[config.mk]
export PLATFORM = asap7
export DESIGN_NAME = fir_accumulator
export DESIGN_NICKNAME = d
export VERILOG_FILES = /design/src/rtl/fir_accumulator_pkg.sv /design/src/rtl/fir_accumulator_out_skid_fifo.sv /design/src/rtl/fir_accumulator.sv
export SDC_FILE = /design/constraint.sdc
export NUM_CORES = 1
export LEC_CHECK = 0
export BUFFER_PORTS_ARGS = -buffer_cell BUFx2_ASAP7_75t_R
export CAP_MARGIN = 5
export CORE_ASPECT_RATIO = 0.75
export CORE_MARGIN = 2
export CORE_UTILIZATION = 60
export CORNER = TC
export CTS_CLUSTER_DIAMETER = 10
export DETAILED_ROUTE_END_ITERATION = 7
export GPL_ROUTABILITY_DRIVEN = 0
export PLACE_DENSITY = 0.77
export SLEW_MARGIN = 40
export SYNTH_ARGS = -nofsm -noshare
export SYNTH_HDL_FRONTEND = slang
export SYNTH_SLANG_ARGS = --single-unit
[constraint.sdc]
# times in ps, capacitances in fF
create_clock -name clk -period 1430 [get_ports clk]
set_clock_uncertainty 5 [all_clocks]
set_input_delay 286 -clock clk [delete_from_list [all_inputs] [get_ports clk]]
set_output_delay 286 -clock clk [all_outputs]
set_load 0.5 [all_outputs]
[src/rtl/fir_accumulator_pkg.sv]
// Shared types, widths and arithmetic helpers for the FIR output accumulator.
package fir_accumulator_pkg;

  localparam int ACC_W     = 57;  // 10.47 accumulator: 52-bit product plus 5 guard bits
  localparam int FRAC_DROP = 24;  // LSBs removed by rounding, 10.47 -> 10.23
  localparam int OUT_W     = 32;  // signed 9.23 output rail
  localparam int PP_W      = 52;  // signed 5.47 partial product rail
  localparam int RND_W     = ACC_W - FRAC_DROP + 1;  // rounded value incl. carry bit

  // One half output LSB, in the one-bit-wider rounding domain.
  localparam logic [ACC_W:0] RND_HALF =
    {{(ACC_W - FRAC_DROP + 1){1'b0}}, 1'b1, {(FRAC_DROP - 1){1'b0}}};

  typedef struct packed {
    logic signed [PP_W-1:0] i;
    logic signed [PP_W-1:0] q;
  } Partial_product;

  typedef struct packed {
    logic signed [OUT_W-1:0] i;
    logic signed [OUT_W-1:0] q;
  } Out_sample;

  typedef struct packed {
    Out_sample sample;
    logic      sat;
  } fifo_entry_t;

  typedef struct packed {
    logic signed [OUT_W-1:0] value;
    logic                    sat;
  } rail_result_t;

  typedef enum logic {
    IDLE  = 1'b0,
    ACCUM = 1'b1
  } acc_state_t;

  function automatic logic signed [ACC_W-1:0] sext_pp(input logic signed [PP_W-1:0] v);
    return {{(ACC_W - PP_W){v[PP_W-1]}}, v};
  endfunction

  // Round half toward +inf, then clamp to the signed OUT_W range.
  // The bias add is done one bit wider so a near-full-scale sum cannot wrap.
  function automatic rail_result_t round_sat(input logic signed [ACC_W-1:0] sum);
    logic [ACC_W:0]       biased;
    logic [RND_W-1:0]     rounded;
    logic [RND_W-OUT_W:0] upper;
    rail_result_t         r;
    biased  = {sum[ACC_W-1], sum} + RND_HALF;
    rounded = RND_W'(biased >> FRAC_DROP);
    upper   = rounded[RND_W-1:OUT_W-1];
    r.sat   = !((&upper) || !(|upper));
    if (!r.sat)
      r.value = rounded[OUT_W-1:0];
    else if (upper[RND_W-OUT_W])
      r.value = {1'b1, {(OUT_W - 1){1'b0}}};
    else
      r.value = {1'b0, {(OUT_W - 1){1'b1}}};
    return r;
  endfunction

endpackage

[src/rtl/fir_accumulator_out_skid_fifo.sv]
// Two-entry output buffer: push/full on the write side, valid/ready on the read side.
// The head entry is a register, so the read data comes straight from flops.
module out_skid_fifo
  import fir_accumulator_pkg::*;
(
  input  logic        clk,
  input  logic        reset,
  input  logic        push,
  input  fifo_entry_t push_data,
  output logic        full,
  output logic        pop_valid,
  input  logic        pop_ready,
  output fifo_entry_t pop_data
);

  logic [1:0]  count;
  fifo_entry_t head;
  fifo_entry_t tail;
  logic        pop;
  logic        push_ok;

  assign pop     = pop_ready && (count != 2'd0);
  assign push_ok = push && ((count != 2'd2) || pop);

  // Occupancy and entry shifting; head only changes on a pop or a push into an empty buffer.
  always_ff @(posedge clk or posedge reset) begin
    if (reset) begin
      count <= 2'd0;
      head  <= '0;
      tail  <= '0;
    end else begin
      case ({push_ok, pop})
        2'b10: begin
          if (count == 2'd0) head <= push_data;
          else               tail <= push_data;
          count <= count + 2'd1;
        end
        2'b01: begin
          head  <= tail;
          count <= count - 2'd1;
        end
        2'b11: begin
          if (count == 2'd1) begin
            head <= push_data;
          end else begin
            head <= tail;
            tail <= push_data;
          end
        end
        default: ;
      endcase
    end
  end

  assign full      = (count == 2'd2);
  assign pop_valid = (count != 2'd0);
  assign pop_data  = head;

endmodule

[src/rtl/fir_accumulator.sv]
// Sums framed complex partial products into one rounded, saturated output sample per frame.
//
// state | meaning
// IDLE  | waiting for the first term of a sample
// ACCUM | partial sum held in acc, waiting for more terms or the last one
module fir_accumulator
  import fir_accumulator_pkg::*;
(
  input  logic           clk,
  input  logic           reset,
  input  logic           pp_valid,
  input  logic           pp_first,
  input  logic           pp_last,
  input  Partial_product partialProduct,
  output logic           out_valid,
  input  logic           out_ready,
  output Out_sample      out_sample,
  output logic           sat_flag,
  output logic           overrun,
  output logic           term_err
);

  acc_state_t state;
  acc_state_t state_nxt;

  logic signed [ACC_W-1:0] pp_i, pp_q;
  logic signed [ACC_W-1:0] acc_i, acc_q;
  logic signed [ACC_W-1:0] sum_i, sum_q;
  logic                    acc_load, acc_add;
  logic                    fin, fin_single, err_set;

  logic                    fin_valid;
  logic signed [ACC_W-1:0] fin_i, fin_q;
  rail_result_t            rs_i_c, rs_q_c;
  logic                    rs_valid;
  fifo_entry_t             rs_entry;

  logic                    fifo_full;
  fifo_entry_t             fifo_head;

  assign pp_i  = sext_pp(partialProduct.i);
  assign pp_q  = sext_pp(partialProduct.q);
  assign sum_i = acc_i + pp_i;
  assign sum_q = acc_q + pp_q;

  // State register.
  always_ff @(posedge clk or posedge reset) begin
    if (reset) state <= IDLE;
    else       state <= state_nxt;
  end

  // Framing decisions. A pp_first while accumulating is a restart: the partial sum is
  // discarded, and if that term is also the last one it finishes as a single-term sample.
  always_comb begin
    state_nxt  = state;
    acc_load   = 1'b0;
    acc_add    = 1'b0;
    fin        = 1'b0;
    fin_single = 1'b0;
    err_set    = 1'b0;
    if (pp_valid) begin
      case (state)
        IDLE: begin
          if (pp_first) begin
            if (pp_last) begin
              fin        = 1'b1;
              fin_single = 1'b1;
            end else begin
              acc_load  = 1'b1;
              state_nxt = ACCUM;
            end
          end else begin
            err_set = 1'b1;
          end
        end
        ACCUM: begin
          if (pp_first) begin
            err_set = 1'b1;
            if (pp_last) begin
              fin        = 1'b1;
              fin_single = 1'b1;
              state_nxt  = IDLE;
            end else begin
              acc_load = 1'b1;
            end
          end else if (pp_last) begin
            fin       = 1'b1;
            state_nxt = IDLE;
          end else begin
            acc_add = 1'b1;
          end
        end
        default: state_nxt = IDLE;
      endcase
    end
  end

  // Running partial sum; wraps at ACC_W.
  always_ff @(posedge clk or posedge reset) begin
    if (reset) begin
      acc_i <= '0;
      acc_q <= '0;
    end else if (acc_load) begin
      acc_i <= pp_i;
      acc_q <= pp_q;
    end else if (acc_add) begin
      acc_i <= sum_i;
      acc_q <= sum_q;
    end
  end

  // Completed frame sum, held for one cycle ahead of rounding.
  always_ff @(posedge clk or posedge reset) begin
    if (reset) begin
      fin_valid <= 1'b0;
      fin_i     <= '0;
      fin_q     <= '0;
    end else begin
      fin_valid <= fin;
      if (fin) begin
        fin_i <= fin_single ? pp_i : sum_i;
        fin_q <= fin_single ? pp_q : sum_q;
      end
    end
  end

  assign rs_i_c = round_sat(fin_i);
  assign rs_q_c = round_sat(fin_q);

  // Rounded and saturated result, pushed into the output buffer the following cycle.
  always_ff @(posedge clk or posedge reset) begin
    if (reset) begin
      rs_valid <= 1'b0;
      rs_entry <= '0;
    end else begin
      rs_valid <= fin_valid;
      if (fin_valid) begin
        rs_entry.sample.i <= rs_i_c.value;
        rs_entry.sample.q <= rs_q_c.value;
        rs_entry.sat      <= rs_i_c.sat | rs_q_c.sat;
      end
    end
  end

  out_skid_fifo u_out_fifo (
    .clk       (clk),
    .reset     (reset),
    .push      (rs_valid),
    .push_data (rs_entry),
    .full      (fifo_full),
    .pop_valid (out_valid),
    .pop_ready (out_ready),
    .pop_data  (fifo_head)
  );

  assign out_sample = fifo_head.sample;
  assign sat_flag   = fifo_head.sat;

  // Sticky error flags; a full buffer only loses the result if nothing is popped that cycle.
  always_ff @(posedge clk or posedge reset) begin
    if (reset) begin
      overrun  <= 1'b0;
      term_err <= 1'b0;
    end else begin
      if (rs_valid && fifo_full && !(out_valid && out_ready)) overrun <= 1'b1;
      if (err_set) term_err <= 1'b1;
    end
  end

endmodule

==> impl_metrics.py, run 1 <==
metrics = {
    "pwr": {
        "p_leak_uw": 0.352,
        "power_density_mw_per_mm2": 4390,
        "vdd_drop_max_v": 0.00172,
    },
    "clock_network": {
        "insertion_delay_ps": 103,
        "cts_hold_buffers": 0,
        "cts_tree": "built",
        "clkSlewWorstSetupHoldPaths_ps": 18,
        "ctsResizeCount": 0,
        "post_cts.repair.setup_buffers": 0,
        "ctsHtreeMaxLevel": 1,
        "cts_buffer_depth": 3,
        "cts_buffers": 25,
        "root_buffer": "BUFx8",
        "clock-sinks": 384,
    },
    "floorplanning": {
        "dieHeight_um": 27.4,
        "dieArea_um2": 963,
        "start_util": 0.605,
        "rows": 86,
        "io_pins": 178,
        "dieWidth_um": 35.2,
        "core_area_um2": 722,
    },
    "hold_path": {
        "hold_end": "u_out_fifo.tail[18]$_DFFE_PP0P_",
        "min_path_cells": 1,
        "hold_class": "flip-flop to flip-flop",
        "hp-start": "u_out_fifo.tail[18]$_DFFE_PP0P_",
    },
    "route": {
        "routed_wl_um": 9940,
        "m4_length_um": 1680,
        "antenna_left": 0,
        "wl_m3_um": 4090,
        "drc": 0,
        "wl_m2_um": 3920,
        "dr.pass1.iters": 6,
        "drtIter0Drc": 941,
        "viasPerCell": 8.22,
        "num_vias": 33127,
        "wl_per_cell_um": 2.47,
    },
    "setup_path": {
        "endpoint_kind": "flip-flop",
        "r2r_cells": 11,
        "reg2reg_from": "fin_q[24]$_DFFE_PP0P_",
        "crit_path_start_kind": "input port",
        "reg2reg_to": "rs_entry[9]$_DFFE_PP0P_",
        "crit_fanout": 6,
        "worstPathArrival_ps": 738,
        "criticalPathCategory": "input port to flip-flop",
        "worstPathRequired_ps": 1503,
        "reg2reg_slack_ps": 794,
    },
    "cells_and_area": {
        "final_cell_count_no_fill": 4029,
        "final_cell_mix": "384 x DFFASRHQNx1, 384 x TIEHIx1, 340 x AO21x1, 324 x INVx1, 293 x AND2x2",
        "final_nets": 3906,
        "drive_gt1_frac": 0.359,
        "num_antenna_cells": 0,
        "area_growth_pct": 9.92,
        "final_area_um2": 481,
    },
    "logic_synthesis": {
        "synth_warnings": 1,
        "netlist_instances": 3333,
        "ys_types": 39,
        "synth_area_leaders": "DFFASRHQNx1 33%, XNOR2x2 9.3%, AO21x1 6.8%",
        "seq_area_frac_synth": 0.333,
        "synth_top_area_cell": "DFFASRHQNx1",
        "yosysTopAreaCellShare": 0.333,
        "synth_area_um2": 437,
        "ys.flop_type": "DFFASRHQNx1",
        "ys_ff_latch": 384,
        "synth-async-reset-ratio": 1.00,
        "synth_area_per_cell_um2": 0.131,
    },
    "place": {
        "dp_hpwl_um": 7430,
        "dpl_worst_slack_ps": 652,
        "port_buffers": 177,
        "numPlacedInstances": 3975,
        "dpl_cell_area_um2": 466,
    },
    "grt": {
        "track_usage": 0.119,
        "grt_pass1_wl_um": 15200,
        "first_global_vias": 27953,
        "grt_max_degree": 107,
        "grt-ovfl-total": 0,
    },
    "timing": {
        "final.period_utilization": 0.465,
        "worst_slew_pin_slew_ps": 179,
        "rsz0062_at_grt": "no",
        "fmax_mhz": 1500,
        "setup_tns_ps": 0,
        "finalHoldViolCount": 0,
        "min_period_ps": 665,
        "setup_ws_ps": 765,
        "finalMaxSlewViolations": 0,
        "worst_hold_slack_ps": 51.2,
        "setup_viol": 0,
        "relSlewSlack": 0.440,
    },
    "job": {
        "drv_cap": 0,
    },
    "status": {
        "status": "finished clean",
    },
}
[critical path, cell delays in order]
cell     delay [ps]
BUFx2            17
INVx1            13
NOR2x1           15
FAx1             33
INVx1            18
MAJx2            33
MAJx2            31
AO21x1           36
AO21x1           40
AO21x1           43
AO21x1           48
AO221x1          39
XOR2x2           39
AO21x1           20
OA21x2           21
[worst max path at each step]
stage	start	end	cells after the start
floorplan	reset	acc_i[0]$_DFFE_PP0P_	1
global placement	pp_first	fin_q[53]$_DFFE_PP0P_	8
detailed placement	pp_first	acc_q[51]$_DFFE_PP0P_	9
CTS	pp_first	acc_q[53]$_DFFE_PP0P_	9
global route	partialProduct[0]	acc_q[52]$_DFFE_PP0P_	15
finish	partialProduct[0]	fin_q[52]$_DFFE_PP0P_	15
[metrics by stage]
step,power [uW],utilization
floorplan,1680,-
global placement,1820,0.641
detailed placement,1840,0.646
CTS,2100,0.662
global route,2180,0.666
finish,2110,0.666
[cell usage after synthesis, drive strengths merged, types with 7 or more instances]
library cell,instances
AND2,293
AND3,178
AND4,15
AO21,341
AO22,45
AO221,61
AO32,39
AOI21,129
AOI22,30
AOI221,18
BUF,172
DFFASRHQN,384
INV,326
MAJ,51
NAND2,227
NAND3,8
NOR2,33
OA21,171
OA211,136
OA22,12
OAI21,52
OR2,127
OR3,140
OR4,19
OR5,7
XNOR2,254
XOR2,37
[flip-flops by register name (all words and copies together) (netlist names)]
| register | flops |
|---|---|
| acc_i | 57 |
| acc_q | 57 |
| fin_i | 34 |
| fin_q | 34 |
| fin_valid | 1 |
| overrun | 1 |
| rs_entry | 65 |
| rs_valid | 1 |
| state | 1 |
| term_err | 1 |
| u_out_fifo.count | 2 |
| u_out_fifo.pop_data | 65 |
| u_out_fifo.tail | 65 |
[cells by family after synthesis]
kind of cell / after synthesis / share of synthesized area
adder cells (fa/ha/maj): 53 / 0.0162
AND/OR/NAND/NOR: 1053 / 0.214
flip-flops: 384 / 0.333
XOR/XNOR: 291 / 0.107
AO/OA/AOI/OAI: 1053 / 0.268
other: 1 / 0.000100
buffers and inverters: 498 / 0.0614
[metal layers]
layer / global-route usage / vias to the layer above / share of wire
M3: 0.200 / 2555 / 0.41
M7: 0 / - / 0
M6: 0.00153 / 0 / 0.0015
M2: 0.328 / 18326 / 0.39
M5: 0.0165 / 8 / 0.023
M1: - / 12063 / -
M4: 0.0472 / 175 / 0.17
[area by class of cell]
type | count | area, um^2
timing repair buffer | 223 | 21.4
fill | 3989 | 242
clock inverter | 10 | 2.27
sequential | 384 | 146
tap | 216 | 6.30
tie | 384 | 16.8
clock buffer | 36 | 9.19
multi-input combinational | 2450 | 265
inverter | 326 | 14.3
[where the power goes]
| group | internal, uW | leakage (uW) | switching, uW |
|---|---|---|---|
| sequential | 531 | 0.0704 | 155 |
| combinational | 630 | 0.265 | 527 |
| clock | 140 | 0.0161 | 128 |
No activity file was read; power rests on OpenSTA's default activity.
==> run 2, diff against run 1 <==
==> constraint.sdc (replaced) <==
# times in ps, capacitances in fF
create_clock -name clk -period 690 [get_ports clk]
set_clock_uncertainty 5 [all_clocks]
set_input_delay 138 -clock clk [delete_from_list [all_inputs] [get_ports clk]]
set_output_delay 138 -clock clk [all_outputs]
set_load 0.5 [all_outputs]
==> run 2 against run 1 <==
Net effect: final cell count is 0.17% lower; largest cell class unchanged; register-to-register slack got worse by 730 ps; worst hold slack got worse by 4.8 ps; die area unchanged; critical path type is now flip-flop to flip-flop; largest power group unchanged; critical path depth decreased by 4; highest routed layer unchanged; design area is 0.42% lower; first-iteration DRC count grew 9.4%; clock power rose by 99%.
==> impl_metrics.py, run 2 (synthesis gave the netlist of run 1 again) <==
metrics = {
    "status": {
        "status": "finished clean",
    },
    "timing": {
        "setup_tns_ps": 0,
        "worst_hold_slack_ps": 46.3,
        "final.period_utilization": 0.912,
        "rsz0062_at_grt": "no",
        "min_period_ps": 630,
        "fmax_mhz": 1590,
        "setup_ws_ps": 60.5,
        "relSlewSlack": 0.465,
        "finalHoldViolCount": 0,
        "finalMaxSlewViolations": 0,
        "worst_slew_pin_slew_ps": 171,
        "setup_viol": 0,
    },
    "route": {
        "antenna_left": 0,
        "wl_per_cell_um": 2.49,
        "drc": 0,
        "wl_m2_um": 4050,
        "dr.pass1.iters": 4,
        "routed_wl_um": 10000,
        "viasPerCell": 8.15,
        "wl_m3_um": 4040,
        "m4_length_um": 1640,
        "drtIter0Drc": 1029,
        "num_vias": 32791,
    },
    "hold_path": {
        "hold_class": "input port to async pin",
    },
    "floorplanning": {
        "core_area_um2": 722,
        "start_util": 0.605,
        "dieArea_um2": 963,
        "dieWidth_um": 35.2,
        "dieHeight_um": 27.4,
        "io_pins": 178,
        "rows": 86,
    },
    "place": {
        "dp_hpwl_um": 7460,
        "dpl_worst_slack_ps": 69.8,
        "port_buffers": 177,
        "numPlacedInstances": 3974,
    },
    "clock_network": {
        "cts_tree": "built",
        "insertion_delay_ps": 103,
        "post_cts.repair.setup_buffers": 0,
        "clkSlewWorstSetupHoldPaths_ps": 19,
        "ctsResizeCount": 0,
        "ctsHtreeMaxLevel": 1,
        "cts_buffer_depth": 3,
        "root_buffer": "BUFx8",
        "cts_buffers": 24,
        "clock-sinks": 384,
        "cts_hold_buffers": 0,
    },
    "grt": {
        "grt-ovfl-total": 0,
        "grt_max_degree": 109,
        "track_usage": 0.119,
        "grt_pass1_wl_um": 15200,
        "first_global_vias": 27539,
    },
    "cells_and_area": {
        "area_growth_pct": 9.47,
        "drive_gt1_frac": 0.357,
        "fin_util": 0.663,
        "final_cell_count_no_fill": 4022,
        "final_cell_mix": "384 x DFFASRHQNx1, 384 x TIEHIx1, 340 x AO21x1, 324 x INVx1, 293 x AND2x2",
        "final_nets": 3900,
        "num_antenna_cells": 0,
    },
    "setup_path": {
        "worstPathArrival_ps": 703,
        "crit_path_start_kind": "flip-flop",
        "criticalPathCategory": "flip-flop to flip-flop",
        "worstPathRequired_ps": 763,
        "endpoint_kind": "flip-flop",
        "crit_fanout": 21,
    },
    "job": {
        "drv_cap": 0,
    },
    "pwr": {
        "power_density_mw_per_mm2": 9090,
        "p_leak_uw": 0.348,
        "vdd_drop_max_v": 0.00377,
    },
}
## run 2: where the power goes
group	internal (uW)	switching, uW	total [uW]
clock	257	276	533
sequential	1100	322	1420
combinational	1300	1100	2400
## run 2: worst paths after layout
check | start | to | slack [ps] | cells past startpoint
setup / recovery | fin_q[26]$_DFFE_PP0P_ | rs_entry[5]$_DFFE_PP0P_ | 60 | 11
hold / removal | reset | fin_i[25]$_DFFE_PP0P_ | 46 | 2
setup reg to reg | fin_q[26]$_DFFE_PP0P_ | rs_entry[5]$_DFFE_PP0P_ | 60 | 11
hold reg to reg | u_out_fifo.tail[54]$_DFFE_PP0P_ | u_out_fifo.tail[54]$_DFFE_PP0P_ | 51 | 1
max in group asynchronous | reset | rs_entry[7]$_DFFE_PP0P_ | 451 | 4
min in group clk | pp_valid | state$_DFFE_PP0P_ | 47 | 2
## run 2: critical path: stages, from the launching register on
cell and delay, ps:
DFFASRHQNx1 76, OR5x1 66, OR4x1 59, OR4x1 51, OR4x1 56, OR4x1 56, OR4x1 51, OR3x1 42
NAND2x1 23, AOI21x1 60, OA21x2 42, AOI21x1 13
## run 2: area by class of cell
cell class / count / area [um^2]
flip-flops and latches: 384 / 146
clock inverters: 18 / 3.78
inverters: 326 / 14.4
repair buffers: 218 / 19.3
well taps: 216 / 6.30
fillers: 4065 / 244
multi-input cells: 2450 / 265
tie cells: 384 / 16.8
clock buffers: 26 / 7.67
## run 2: metal layers
layer | GRT usage | share of wire | vias to the layer above
M3 | 0.194 | 0.40 | 2507
M2 | 0.334 | 0.41 | 18059
M7 | 0 | 0 | -
M5 | 0.0186 | 0.025 | 7
M4 | 0.0483 | 0.16 | 169
M6 | 0 | 0.0011 | 0
M1 | - | - | 12049
## run 2: metrics by stage
stage | power, uW | area, um^2
6_report | 4350 | 479
5_1_grt | 4500 | 479
4_1_cts | 4330 | 477
3_5_place_dp | 3800 | 466
3_3_place_gp | 3780 | 464
2_1_floorplan | 3460 | 454
==> run 3, diff against run 2 <==
--- a/config.mk
+++ b/config.mk
@@ -7,10 +7,11 @@
 export LEC_CHECK = 0
 export BUFFER_PORTS_ARGS = -buffer_cell BUFx2_ASAP7_75t_R
 export CAP_MARGIN = 5
-export CORE_ASPECT_RATIO = 0.75
+export CORE_ASPECT_RATIO = 1.1
 export CORE_MARGIN = 2
 export CORE_UTILIZATION = 60
 export CORNER = TC
+export CTS_BUF_LIST = BUFx2_ASAP7_75t_R BUFx4_ASAP7_75t_R BUFx8_ASAP7_75t_R
 export CTS_CLUSTER_DIAMETER = 10
 export DETAILED_ROUTE_END_ITERATION = 7
 export GPL_ROUTABILITY_DRIVEN = 0
==> run 3 against run 2 <==
Net effect: largest cell class unchanged; critical path type unchanged; worst setup slack gained 4.0 ps; non-clock buffer count grew 5; final cell count grew 2.4%; first-iteration DRC count shrank 14%; combinational power is essentially flat; die area shrank 0.21%; wire length shrank 2.4%; design area grew 0.88%; critical endpoint unchanged; register-to-register slack gained 4 ps; power grew 0.69%.
==> impl_metrics.py, run 3 (synthesis gave the netlist of run 1 again) <==
metrics = {
    "clock_network": {
        "cts_buffers": 48,
        "post_cts.repair.setup_buffers": 0,
        "clkSlewWorstSetupHoldPaths_ps": 15,
        "ctsHtreeMaxLevel": 2,
        "cts_tree": "built",
        "insertion_delay_ps": 91,
        "clock-sinks": 384,
        "cts_hold_buffers": 0,
        "root_buffer": "BUFx8",
        "cts_buffer_depth": 3,
        "ctsResizeCount": 0,
    },
    "grt": {
        "grt_pass1_wl_um": 15200,
        "grt_max_degree": 112,
        "first_global_vias": 29499,
        "track_usage": 0.118,
        "grt-ovfl-total": 0,
    },
    "status": {
        "status": "finished clean",
    },
    "place": {
        "dpl_cell_area_um2": 468,
        "port_buffers": 177,
        "dp_hpwl_um": 7340,
        "dpl_worst_slack_ps": 68.2,
    },
    "cells_and_area": {
        "nFillCells": 3845,
        "final_area_um2": 483,
        "multi_input_area_um2": 265,
        "final_cell_mix": "384 x DFFASRHQNx1, 384 x TIEHIx1, 340 x AO21x1, 324 x INVx1, 293 x AND2x2",
        "regArea_um2": 146,
        "num_antenna_cells": 0,
        "drive_gt1_frac": 0.366,
        "area_growth_pct": 10.4,
        "final_nets": 3929,
        "fin_util": 0.670,
    },
    "setup_path": {
        "crit_path_max_incr_delay_ps": 76,
        "crit_chain": "OR5x1 > OR4x1 > OR4x1 > OR4x1 > OR4x1 > OR4x1 > OR3x1 > NAND2x1 > AOI21x1 > OA21x2 > AOI21x1",
        "crit_fanout": 21,
        "crit_slowest_cell": "DFFASRHQNx1",
        "crit_path_start_kind": "flip-flop",
        "worstPathArrival_ps": 688,
        "worst_path_most_repeated_cell": "OR4x1",
        "worstPathRequired_ps": 753,
        "criticalPathCategory": "flip-flop to flip-flop",
        "endpoint_kind": "flip-flop",
    },
    "route": {
        "wl_per_cell_um": 2.37,
        "drtIter0Drc": 885,
        "dr.pass1.iters": 6,
        "drc": 0,
        "antenna_left": 0,
        "routed_wl_um": 9770,
        "viasPerCell": 7.99,
        "num_vias": 32913,
    },
    "floorplanning": {
        "dieHeight_um": 32.3,
        "core_area_um2": 720,
        "io_pins": 178,
        "dieWidth_um": 29.7,
        "start_util": 0.607,
        "rows": 104,
        "dieArea_um2": 961,
    },
    "pwr": {
        "vdd_drop_max_v": 0.00274,
        "p_leak_uw": 0.352,
        "pwr-share-seq": 0.323,
        "comb_power_share": 0.546,
        "power.switching_uw": 1660,
        "p_int_uw": 2720,
        "p_clk_frac": 0.132,
        "power_uw": 4380,
        "power_density_mw_per_mm2": 9070,
        "switching_share": 0.378,
    },
    "timing": {
        "relSlewSlack": 0.411,
        "finalMaxSlewViolations": 0,
        "final.period_utilization": 0.907,
        "min_period_ps": 626,
        "setup_ws_ps": 64.5,
        "setup_viol": 0,
        "setup_tns_ps": 0,
        "finalHoldViolCount": 0,
        "rsz0062_at_grt": "no",
        "fmax_mhz": 1600,
        "worst_slew_pin_slew_ps": 189,
    },
    "job": {
        "drv_cap": 0,
    },
    "hold_path": {
        "hold_class": "flip-flop to flip-flop",
    },
}
-- run 3: cell count changes in the layout (fill, tap and decap cells not counted), sizes merged --
cell     previous run  this run
CKINVDC             8         1
BUF               244       296
INV               336       342
-- run 3: per-layer routing --
metal | global-route usage | vias up | routed length, um
M4 | 0.0386 | 229 | 1350
M5 | 0.0225 | 2 | 265
M7 | 0 | - | 0
M6 | 0 | 0 | 0
M3 | 0.237 | 2315 | 4690
M1 | - | 12130 | -
M2 | 0.278 | 18237 | 3450
-- run 3: final cells by class --
type | instances | share of cell area
multi-input cells | 2450 | 0.548
flip-flops and latches | 384 | 0.301
repair buffers | 223 | 0.0430
tie cells | 384 | 0.0348
inverters | 326 | 0.0298
clock buffers | 73 | 0.0235
well taps | 261 | 0.0158
clock inverters | 17 | 0.00329
-- run 3: final timing paths --
path / from / cells past startpoint / slack (ps) / end
min in group asynchronous: reset / 2 / 56 / rs_entry[35]$_DFFE_PP0P_
worst max register to register: fin_q[24]$_DFFE_PP0P_ / 11 / 64 / rs_entry[5]$_DFFE_PP0P_
max in group asynchronous: reset / 4 / 406 / acc_q[21]$_DFFE_PP0P_
worst min register to register: u_out_fifo.tail[6]$_DFFE_PP0P_ / 1 / 51 / u_out_fifo.tail[6]$_DFFE_PP0P_
worst max-delay path: fin_q[24]$_DFFE_PP0P_ / 11 / 64 / rs_entry[5]$_DFFE_PP0P_
worst min-delay path: u_out_fifo.tail[6]$_DFFE_PP0P_ / 1 / 51 / u_out_fifo.tail[6]$_DFFE_PP0P_
-- run 3: per-stage QoR --
stage / instances / hold slack (ps)
2_1_floorplan: 3716 / 50.1
3_3_place_gp: 4012 / 51.6
3_5_place_dp: 4022 / 52.1
4_1_cts: 4112 / 51.8
5_1_grt: 4118 / 49.7
6_report: 4118 / 51.2
-- run 3: power groups by stage --
stage                     registers, uW  clock network [uW]  logic, uW
final                              1410                 576       2390
after floorplan                    1370                   0       2090
after CTS                          1410                 582       2370
after detailed placement           1430                   0       2370
after global routing               1440                 606       2490
after global placement             1420                   0       2330
-- run 3: critical path: cells and delay by family, from the launching register on --
family / cells / cell delay (ps)
AND/OR/NAND/NOR: 8 / 404
flip-flops: 1 / 76
AO/OA/AOI/OAI: 3 / 112
